File: src/rtl/lsu_pkg.sv
// Shared encodings for the load/store unit: access sizes, FSM states and word geometry.
package lsu_pkg;

    localparam int WORD_BYTES = 4;
    localparam int WORD_SHIFT = $clog2(WORD_BYTES);

    localparam logic [1:0] SZ_BYTE = 2'b00;
    localparam logic [1:0] SZ_HALF = 2'b01;
    localparam logic [1:0] SZ_WORD = 2'b10;
    localparam logic [1:0] SZ_ILL  = 2'b11;

    localparam logic [2:0] IDLE = 3'd0;
    localparam logic [2:0] RD   = 3'd1;
    localparam logic [2:0] WR   = 3'd2;
    localparam logic [2:0] RESP = 3'd3;
    localparam logic [2:0] ERR  = 3'd4;

endpackage

File: src/rtl/mem_lsu_if.sv
// Request/response handshake between core and LSU, plus the LSU-to-RAM word bus.
interface mem_lsu_if;

    logic        req_valid;
    logic        req_ready;
    logic        req_we;
    logic [1:0]  req_size;
    logic        req_unsigned;
    logic [31:0] req_addr;
    logic [31:0] req_wdata;
    logic        resp_valid;
    logic [31:0] resp_rdata;
    logic        resp_err;
    logic        mem_wen;
    logic [31:0] mem_adr;
    logic [31:0] mem_din;
    logic [31:0] mem_dout;

    modport master (
        output req_valid, req_we, req_size, req_unsigned, req_addr, req_wdata,
        input  req_ready, resp_valid, resp_rdata, resp_err
    );

    modport slave (
        input  req_valid, req_we, req_size, req_unsigned, req_addr, req_wdata,
        output req_ready, resp_valid, resp_rdata, resp_err,
        output mem_wen, mem_adr, mem_din,
        input  mem_dout
    );

    modport ram (
        input  mem_wen, mem_adr, mem_din,
        output mem_dout
    );

endinterface

File: src/rtl/lsu_lane.sv
// Little-endian lane logic: extracts/extends load data and merges sub-word store data into a word.
module lsu_lane
    import lsu_pkg::*;
(
    input  logic [31:0] word_i,
    input  logic [31:0] wdata_i,
    input  logic [1:0]  off_i,
    input  logic [1:0]  size_i,
    input  logic        unsigned_i,
    output logic [31:0] rdata_o,
    output logic [31:0] merged_o
);

    logic [7:0]  byte_sel;
    logic [15:0] half_sel;

    always_comb begin
        byte_sel = word_i[{off_i, 3'b000} +: 8];
        half_sel = word_i[{off_i[1], 4'b0000} +: 16];
        rdata_o  = word_i;
        merged_o = word_i;
        case (size_i)
            SZ_BYTE: begin
                rdata_o = unsigned_i ? {24'h0, byte_sel} : {{24{byte_sel[7]}}, byte_sel};
                merged_o[{off_i, 3'b000} +: 8] = wdata_i[7:0];
            end
            SZ_HALF: begin
                rdata_o = unsigned_i ? {16'h0, half_sel} : {{16{half_sel[15]}}, half_sel};
                merged_o[{off_i[1], 4'b0000} +: 16] = wdata_i[15:0];
            end
            default: begin
                rdata_o  = word_i;
                merged_o = wdata_i;
            end
        endcase
    end

endmodule

File: src/rtl/mem_lsu.sv
// Load/store unit driving a single-port word RAM; sub-word stores are done as read-modify-write.
// Define LSU_ALIGN_CHECK_EN to reject misaligned halfword/word accesses instead of clearing low bits.
module mem_lsu
    import lsu_pkg::*;
#(
    parameter int DEPTH = 128,
    parameter int WIDTH = 32
) (
    input logic      clk,
    input logic      rst,
    mem_lsu_if.slave bus
);

    localparam logic [31:0] DEPTH_U = 32'(DEPTH);

    logic [2:0]       state_q, state_d;
    logic [1:0]       off_q, off_d;
    logic [1:0]       size_q, size_d;
    logic             uns_q, uns_d;
    logic             we_q, we_d;
    logic [WIDTH-1:0] wdata_q, wdata_d;
    logic [WIDTH-1:0] word_q, word_d;
    logic [WIDTH-1:0] mem_din_q, mem_din_d;
    logic [31:0]      mem_adr_q, mem_adr_d;

    logic [31:0]      word_idx;
    logic [1:0]       req_off;
    logic             base_err;
    logic             req_err;
    logic [WIDTH-1:0] lane_word;
    logic [WIDTH-1:0] lane_rdata;
    logic [WIDTH-1:0] lane_merged;

    assign word_idx = bus.req_addr >> WORD_SHIFT;
    assign base_err = (bus.req_size == SZ_ILL) || (word_idx >= DEPTH_U);

    // Halfword/word offsets are forced aligned; with the check enabled a misaligned request never gets this far.
    always_comb begin
        req_off = bus.req_addr[1:0];
        case (bus.req_size)
            SZ_HALF: req_off = {bus.req_addr[1], 1'b0};
            SZ_WORD: req_off = 2'b00;
            default: req_off = bus.req_addr[1:0];
        endcase
    end

`ifdef LSU_ALIGN_CHECK_EN
    logic misalign;
    assign misalign = ((bus.req_size == SZ_HALF) && bus.req_addr[0]) ||
                      ((bus.req_size == SZ_WORD) && (bus.req_addr[1:0] != 2'b00));
    assign req_err  = base_err || misalign;
`else
    assign req_err  = base_err;
`endif

    // In RD the lane merges against the live RAM word; otherwise it extracts from the captured word.
    assign lane_word = (state_q == RD) ? bus.mem_dout : word_q;

    lsu_lane u_lane (
        .word_i     (lane_word),
        .wdata_i    (wdata_q),
        .off_i      (off_q),
        .size_i     (size_q),
        .unsigned_i (uns_q),
        .rdata_o    (lane_rdata),
        .merged_o   (lane_merged)
    );

    always_comb begin
        state_d   = state_q;
        off_d     = off_q;
        size_d    = size_q;
        uns_d     = uns_q;
        we_d      = we_q;
        wdata_d   = wdata_q;
        word_d    = word_q;
        mem_adr_d = mem_adr_q;
        mem_din_d = mem_din_q;
        case (state_q)
            IDLE: begin
                if (bus.req_valid) begin
                    off_d   = req_off;
                    size_d  = bus.req_size;
                    uns_d   = bus.req_unsigned;
                    we_d    = bus.req_we;
                    wdata_d = bus.req_wdata;
                    if (req_err) begin
                        state_d = ERR;
                    end else begin
                        mem_adr_d = word_idx;
                        if (bus.req_we && (bus.req_size == SZ_WORD)) begin
                            mem_din_d = bus.req_wdata;
                            state_d   = WR;
                        end else begin
                            state_d   = RD;
                        end
                    end
                end
            end
            RD: begin
                word_d = bus.mem_dout;
                if (we_q) begin
                    mem_din_d = lane_merged;
                    state_d   = WR;
                end else begin
                    state_d   = RESP;
                end
            end
            WR:      state_d = RESP;
            RESP:    state_d = IDLE;
            ERR:     state_d = IDLE;
            default: state_d = IDLE;
        endcase
    end

    always_ff @(posedge clk or posedge rst) begin
        if (rst) begin
            state_q   <= IDLE;
            off_q     <= '0;
            size_q    <= '0;
            uns_q     <= 1'b0;
            we_q      <= 1'b0;
            wdata_q   <= '0;
            word_q    <= '0;
            mem_adr_q <= '0;
            mem_din_q <= '0;
        end else begin
            state_q   <= state_d;
            off_q     <= off_d;
            size_q    <= size_d;
            uns_q     <= uns_d;
            we_q      <= we_d;
            wdata_q   <= wdata_d;
            word_q    <= word_d;
            mem_adr_q <= mem_adr_d;
            mem_din_q <= mem_din_d;
        end
    end

    assign bus.req_ready  = (state_q == IDLE);
    assign bus.resp_valid = (state_q == RESP) || (state_q == ERR);
    assign bus.resp_err   = (state_q == ERR);
    assign bus.resp_rdata = ((state_q == RESP) && !we_q) ? lane_rdata : '0;
    assign bus.mem_wen    = (state_q == WR);
    assign bus.mem_adr    = mem_adr_q;
    assign bus.mem_din    = mem_din_q;

endmodule

File: src/flat_wrapper.sv
// flat-port wrapper written by rule: the top's interface ports become plain ports
module mem_lsu_flat import lsu_pkg::*;
#(
    parameter int DEPTH = 128,
    parameter int WIDTH = 32
)
  (clk, rst, bus_req_valid, bus_req_we, bus_req_size, bus_req_unsigned, bus_req_addr, bus_req_wdata, bus_req_ready, bus_resp_valid, bus_resp_rdata, bus_resp_err, bus_mem_wen, bus_mem_adr, bus_mem_din, bus_mem_dout);
  mem_lsu_if bus_i ();
  input logic clk;
  input logic rst;
  input wire logic [$bits(bus_i.req_valid)-1:0] bus_req_valid;
  input wire logic [$bits(bus_i.req_we)-1:0] bus_req_we;
  input wire logic [$bits(bus_i.req_size)-1:0] bus_req_size;
  input wire logic [$bits(bus_i.req_unsigned)-1:0] bus_req_unsigned;
  input wire logic [$bits(bus_i.req_addr)-1:0] bus_req_addr;
  input wire logic [$bits(bus_i.req_wdata)-1:0] bus_req_wdata;
  output wire logic [$bits(bus_i.req_ready)-1:0] bus_req_ready;
  output wire logic [$bits(bus_i.resp_valid)-1:0] bus_resp_valid;
  output wire logic [$bits(bus_i.resp_rdata)-1:0] bus_resp_rdata;
  output wire logic [$bits(bus_i.resp_err)-1:0] bus_resp_err;
  output wire logic [$bits(bus_i.mem_wen)-1:0] bus_mem_wen;
  output wire logic [$bits(bus_i.mem_adr)-1:0] bus_mem_adr;
  output wire logic [$bits(bus_i.mem_din)-1:0] bus_mem_din;
  input wire logic [$bits(bus_i.mem_dout)-1:0] bus_mem_dout;
  assign bus_i.req_valid = bus_req_valid;
  assign bus_i.req_we = bus_req_we;
  assign bus_i.req_size = bus_req_size;
  assign bus_i.req_unsigned = bus_req_unsigned;
  assign bus_i.req_addr = bus_req_addr;
  assign bus_i.req_wdata = bus_req_wdata;
  assign bus_req_ready = bus_i.req_ready;
  assign bus_resp_valid = bus_i.resp_valid;
  assign bus_resp_rdata = bus_i.resp_rdata;
  assign bus_resp_err = bus_i.resp_err;
  assign bus_mem_wen = bus_i.mem_wen;
  assign bus_mem_adr = bus_i.mem_adr;
  assign bus_mem_din = bus_i.mem_din;
  assign bus_i.mem_dout = bus_mem_dout;
  mem_lsu #(.DEPTH(DEPTH), .WIDTH(WIDTH)) u_core (.clk(clk), .rst(rst), .bus(bus_i));
endmodule
File: config.mk
export PLATFORM = asap7
export DESIGN_NAME = mem_lsu_flat
export DESIGN_NICKNAME = d
export VERILOG_FILES = /design/src/rtl/lsu_pkg.sv /design/src/rtl/mem_lsu_if.sv /design/src/rtl/lsu_lane.sv /design/src/rtl/mem_lsu.sv /design/src/flat_wrapper.sv
export SDC_FILE = /design/constraint.sdc
export NUM_CORES = 1
export LEC_CHECK = 0
export ABC_AREA = 0
export ABC_CLOCK_PERIOD_IN_PS = 530
export BUFFER_PORTS_ARGS = -buffer_cell BUFx4_ASAP7_75t_R
export CAP_MARGIN = 20
export CORE_MARGIN = 2
export CORE_UTILIZATION = 60
export CORNER = BC
export CTS_CLUSTER_SIZE = 14
export DETAILED_ROUTE_END_ITERATION = 16
export GPL_TIMING_DRIVEN = 0
export PLACE_DENSITY_LB_ADDON = 0.2
export SYNTH_ARGS = -nofsm -noshare
export SYNTH_HDL_FRONTEND = slang
export SYNTH_SLANG_ARGS = --single-unit
File: constraint.sdc
# times in ps, capacitances in fF
create_clock -name clk -period 530 [get_ports clk]
set_input_delay 79.5 -clock clk [delete_from_list [all_inputs] [get_ports clk]]
set_output_delay 79.5 -clock clk [all_outputs]
set_load 1 [all_outputs]
## Yosys cells after proc, flatten, opt, wreduce, memory -nomap -nowiden

Index checks and enable logic that the tools add are counted.

| word-level totals | value |
|---|---|
| register bits after elaboration | 135 |
| bits of input ports | 103 |

| operators by class | value |
|---|---|
| mux-type cells | 19 |
| bitwise operators | 1 |
| add/sub/neg operators | 2 |
| equal/unequal tests | 12 |
| order comparisons | 1 |
| reduce and logical (&&, ||, !) cells | 11 |
| shifts and indexed selects | 6 |

Operator list:

| kind | count |
|---|---|
| $mux 32 | 8 |
| $pmux 32 s2 | 3 |
| $bwmux 32 | 2 |
| $shift 16x7->32 const A | 1 |
| $shift 8x7->32 const A | 1 |
| $shiftx 16x7->32 | 1 |
| $shiftx 32x6->16 | 1 |
| $shiftx 32x6->8 | 1 |
| $shiftx 8x7->32 | 1 |
| $ge 30x8->1 const B | 1 |
| $neg 5->7 | 2 |
| $pmux 3 s3 | 1 |
| $eq 3x2->1 const B | 2 |
| $mux 3 | 2 |
| $reduce_and 5->1 | 1 |
| $eq 2x1->1 const B | 2 |
| $eq 2x2->1 const B | 2 |
| $ne 2x1->1 const B | 2 |
| $ne 2x2->1 const B | 2 |
| $pmux 2 s2 | 1 |
| $eq 3x1->1 const B | 1 |
| $eq 3x3->1 const B | 1 |
| $logic_not 3->1 | 1 |
| $reduce_and 3->1 | 1 |
| other kinds (9) | 11 |

## Logic depth before layout (Yosys ltp)

| logic depth | value |
|---|---|
| depth after elaboration | 6 |
| gate-level depth with buffers | 9 |

## Modules after synthesis

A second synthesis with hierarchy kept.

| unflattened totals | value |
|---|---|
| cells, all modules | 817 |
| area, all modules | 116.173 um^2 |

By module, submodules not included:

| module | cells an instance | area each (um^2) | instances |
|---|---|---|---|
| mem_lsu | 625 | 95.820 | 1 |
| lsu_lane | 192 | 20.354 | 1 |

## Worst setup path after synthesis

OpenSTA, ideal clock, no wires.

| timing | value |
|---|---|
| kind | register -> output |
| start point | register u_core.state_q[2] |
| end point | output bus_resp_rdata[20] |
| cell stages (with the launch flop) | 9 |
| setup slack | 229.7 ps |
| arrival time | 220.8 ps |
| cell sequence | DFFASRHQNx1 -> AND2x4 -> NAND2x1 -> BUFx2 -> OA21x2 -> OAI22x1 -> OA211x2 -> BUFx2 -> OA21x2 |

| on the way | value |
|---|---|
| cells in the longest elaborated chain, start to end | 6 |
| elaborated cells between the ends (all ways) | 10 |
| those cells by class | 2 x eq/ne; 2 x shift; 5 x mux; 1 x reduce/logical |

RTL lines:

| item | RTL line | source |
|---|---|---|
| start, declared | mem_lsu.sv:16 | `logic [2:0] state_q, state_d;` |
| start signal, assigned | mem_lsu.sv:128 | `state_q <= state_d;` |
| $eq 3x1->1 | mem_lsu.sv:57 | `assign lane_word = (state_q == RD) ? bus.mem_dout : word_q;` |
| $mux 32 | mem_lsu.sv:57 |  |
| $shiftx 32x6->16 or $shiftx 32x6->8 (tied branches) | lsu_lane.sv:19, lsu_lane.sv:18 |  |
| $mux 32, on equally long branches | lsu_lane.sv:28, lsu_lane.sv:24 |  |
| $pmux 32 s2 | lsu_lane.sv:22 | `case (size_i)` |
| $mux 32 (*) | mem_lsu.sv:143 | `assign bus.resp_rdata = ((state_q == RESP) && !we_q) ? lane_rdata : '0;` |
| end, declared | flat_wrapper.sv:19 | `output wire logic [$bits(bus_i.resp_rdata)-1:0] bus_resp_rdata;` |

Mark *: on every way between the ends. The rest lies on a longest branch, timed or not.

## Final worst setup path

| timing | value |
|---|---|
| start point | register u_core.state_q[0] |
| end point | output bus_resp_rdata[28] |

Same word-level chain as after synthesis.

==> results.py <==
metrics = {
    "cts": {
        "cts_hold_buf": 0,
        "htreeDepth": 4,
        "clock_latency_ps": 64,
        "ctsResizeCount": 0,
        "cts_sinks": 135,
        "cts-buffers-inserted": 17,
        "cts_tree": "built",
        "clock_tree.root_cell": "BUFx4",
        "clockBufferDepth": 2,
        "cts.clk_slew.worst_paths_ps": 14,
        "cts_setup_buffers": 0,
    },
    "worst_setup_path": {
        "cp_cell_sequence": "BUFx2 -> INVx2 -> NAND2x1 -> BUFx2 -> OA21x2 -> OAI22x1 -> OA211x2 -> BUFx2 -> OA21x2 -> BUFx4",
        "path_max_fanout": 10,
        "crit_arrival_ps": 335,
        "cpMaxStageDelayCell": "DFFASRHQNx1",
        "cpPeakStageDelay_ps": 39,
        "required_ps": 451,
        "worstSetupPathType": "flop to output pin",
        "path_common_cell": "BUFx2",
        "cp-end-kind": "output pin",
        "start_kind": "flop",
    },
    "timing": {
        "layout_min_cycle_time_ps": 414,
        "max_clock_freq_mhz": 2420,
        "rsz0062_at_grt": "false",
        "fin_worst_skew_ps": 4.27,
        "fin_ws_ps": 116,
        "tightest_slew_ps": 103,
        "setup_viol": 0,
        "relSlewSlack_pct": 67.9,
        "fin_tns_setup_ps": 0,
        "finalHoldViolations": 0,
        "maxSlewViolCount": 0,
        "fin_crit_sh_pct": 78.1,
    },
    "route": {
        "viasPerCell": 7.32,
        "ant_nets": 0,
        "dr_wl_m3_um": 1440,
        "wirelength_m2_um": 926,
        "drt_iter0_markers": 302,
        "routed_wl_um": 3220,
        "wl_m4_um": 623,
        "dr_total_vias": 9431,
        "drc_errors": 0,
        "wl_per_cell_um": 2.50,
        "drt_pass1_iterations": 4,
    },
    "grt": {
        "grt_pass1_vias": 8508,
        "grt_max_degree": 51,
        "track_usage_pct": 12.6,
        "grt_pass1_wl_um": 4820,
        "gr-total-overflow": 0,
    },
    "synthesis": {
        "synthArstFlopShare_pct": 100,
        "ys_types": 32,
        "yosysTopAreaCellShare_pct": 45.9,
        "synth_seq_area_share_pct": 45.9,
        "synth-seq-cells": 135,
        "synth_cells": 822,
        "yosysTopAreaCell": "DFFASRHQNx1",
        "ys_warn_count": 1,
        "synth.avg_cell_area_sq_um": 0.136,
        "netlist_top_cells_area": "DFFASRHQNx1 46%, OA21x2 9.1%, AO21x1 6.8%, AND2x2 4.7%, NAND2x1 4.5%",
        "syn_area_sq_um": 111,
        "synthFlopType": "DFFASRHQNx1",
    },
    "pwr": {
        "finalPower_mw": 0.865,
        "ir_drop_uv": 2600,
        "power.density_nw_per_um2": 5900,
        "p_leak_nw": 88.6,
    },
    "final_layout": {
        "layout-drive-gt1-share_pct": 44.2,
        "nets": 1281,
        "antenna_cells": 0,
        "fillers": 874,
        "syn_to_final_growth_pct": 31.5,
    },
    "status": {
        "status": "completed",
    },
    "flow_run": {
        "drv_cap": 0,
    },
    "floorplan": {
        "rows": 49,
        "die_w_um": 17.6,
        "pin_count": 203,
        "dieArea_sq_um": 311,
        "initial_core_util_pct": 62.1,
        "die_h_um": 17.6,
        "core_sq_um": 179,
    },
    "worst_hold_path": {
        "hp-class": "input port to flop",
    },
    "placement": {
        "dpl_worst_slack_ps": 189,
        "port_buffers": 200,
        "place_congestion": 0.633,
        "hpwl_um": 2570,
    },
}
## cells by family (layout without fill, tap and decap cells)
| kind of cell | Yosys count | in the layout | share of synthesized area, % |
|---|---|---|---|
| AOI/OAI and AO/OA | 292 | 292 | 27.7 |
| xor gates and xnor gates | 1 | 1 | 0.144 |
| buffers and inverters | 173 | 407 | 8.54 |
| DFF | 135 | 135 | 45.9 |
| other | 2 | 137 | 0.0785 |
| and+or+nand+nor | 219 | 219 | 17.6 |
## layer usage
| layer | part of all wire, % | global-route usage, % |
|---|---|---|
| M7 | 0 | 0 |
| M2 | 29 | 28.0 |
| M5 | 7.1 | 5.23 |
| M3 | 45 | 23.7 |
| M6 | 0 | 0 |
| M4 | 19 | 5.21 |
## registers in the layout, indices dropped and copies added (netlist names)
name and flops:
u_core.state_q 3, u_core.we_q 1, u_core.uns_q 1, u_core.off_q 2, u_core.bus.mem_adr 30, u_core.word_q 32
u_core.size_q 2, u_core.bus.mem_din 32, u_core.wdata_q 32
## synthesized netlist by cell type, types with 2 or more instances
cell type / n
AND4x1: 4
NOR2x1: 26
INVx1: 107
AO32x1: 17
BUFx3: 3
NAND2x1: 57
AO21x1: 86
NAND2x2: 2
OAI21x1: 17
DFFASRHQNx1: 135
OR5x1: 4
OA211x2: 39
OAI22x1: 2
AOI21x1: 8
AND3x1: 25
OR3x1: 7
OR2x2: 23
BUFx2: 61
OR4x1: 10
AND2x2: 60
AO22x1: 9
AO221x1: 12
OA21x2: 99
## cell type report
cell class                 count  area (sq um)  area share (%)
clock buffer                  21          3.98            2.72
clock inverter                11          1.25           0.856
timing repair buffer         202          21.1            14.4
buffer                        64          4.71            3.21
tie                          137          5.99            4.09
sequential                   135          51.2            34.9
inverter                     109          4.84            3.30
multi-input combinational    512          50.6            34.6
tap                           98          2.86            1.95
## metrics by stage
step	hold slack, ps	utilization (%)	instance area [sq um]	std cells
2_1_floorplan	36.9	-	117	957
3_3_place_gp	37.9	78.4	141	1255
3_5_place_dp	38.2	78.8	141	1257
4_1_cts	34.8	81.7	147	1289
5_1_grt	33.3	81.7	147	1289
6_report	34.1	81.7	147	1289
## critical path: cells and delay by family, from the launching register on
kind / cells / cell delay [ps]
buf+inv: 5 / 117
simple gates: 1 / 24
compound gates: 4 / 84
flops: 1 / 39
## layout by cell type (no fill, tap or decap), types with 2 or more instances in the layout
cell type / netlist / layout
BUFx4: 0 / 201
AO221x1: 12 / 12
OA211x2: 39 / 39
BUFx3: 3 / 3
AND4x1: 4 / 4
TIELOx1: 1 / 2
OR3x1: 7 / 7
AND2x2: 60 / 60
NAND2x2: 2 / 2
AO22x1: 9 / 9
AND3x1: 25 / 25
DFFASRHQNx1: 135 / 135
OR5x1: 4 / 4
INVx4: 0 / 4
BUFx10: 0 / 16
TIEHIx1: 1 / 135
BUFx16f: 0 / 2
INVx1: 107 / 106
OAI22x1: 2 / 2
INVx5: 0 / 5
AOI21x1: 8 / 8
BUFx12: 0 / 2
OAI21x1: 17 / 17
OR4x1: 10 / 10
NOR2x1: 26 / 26
OR2x2: 23 / 23
NAND2x1: 57 / 57
INVx3: 1 / 3
BUFx2: 61 / 63
AO32x1: 17 / 17
AO21x1: 86 / 86
OA21x2: 99 / 99
## report_power, final
group | leakage, nW | switching (mW) | internal (mW) | total [mW]
Combinational | 69.3 | 0.0946 | 0.0830 | 0.178
Sequential | 14.8 | 0.0159 | 0.276 | 0.292
Clock | 4.56 | 0.173 | 0.223 | 0.396
## worst paths after layout
kind / startpoint / endpoint / slack [ps] / cells after the start
min: bus_req_addr[3] / u_core.bus.mem_adr[1] / 34 / 2
min reg2reg: u_core.bus.mem_din[28] / u_core.bus.mem_din[28] / 38 / 1
max reg2reg: u_core.state_q[2] / u_core.bus.mem_din[24] / 248 / 9
min in group asynchronous: rst / u_core.bus.mem_din[22] / 41 / 2
max in group asynchronous: rst / u_core.word_q[15] / 410 / 3
max: u_core.state_q[0] / bus_resp_rdata[28] / 116 / 10
No activity file was read; power rests on OpenSTA's default activity.
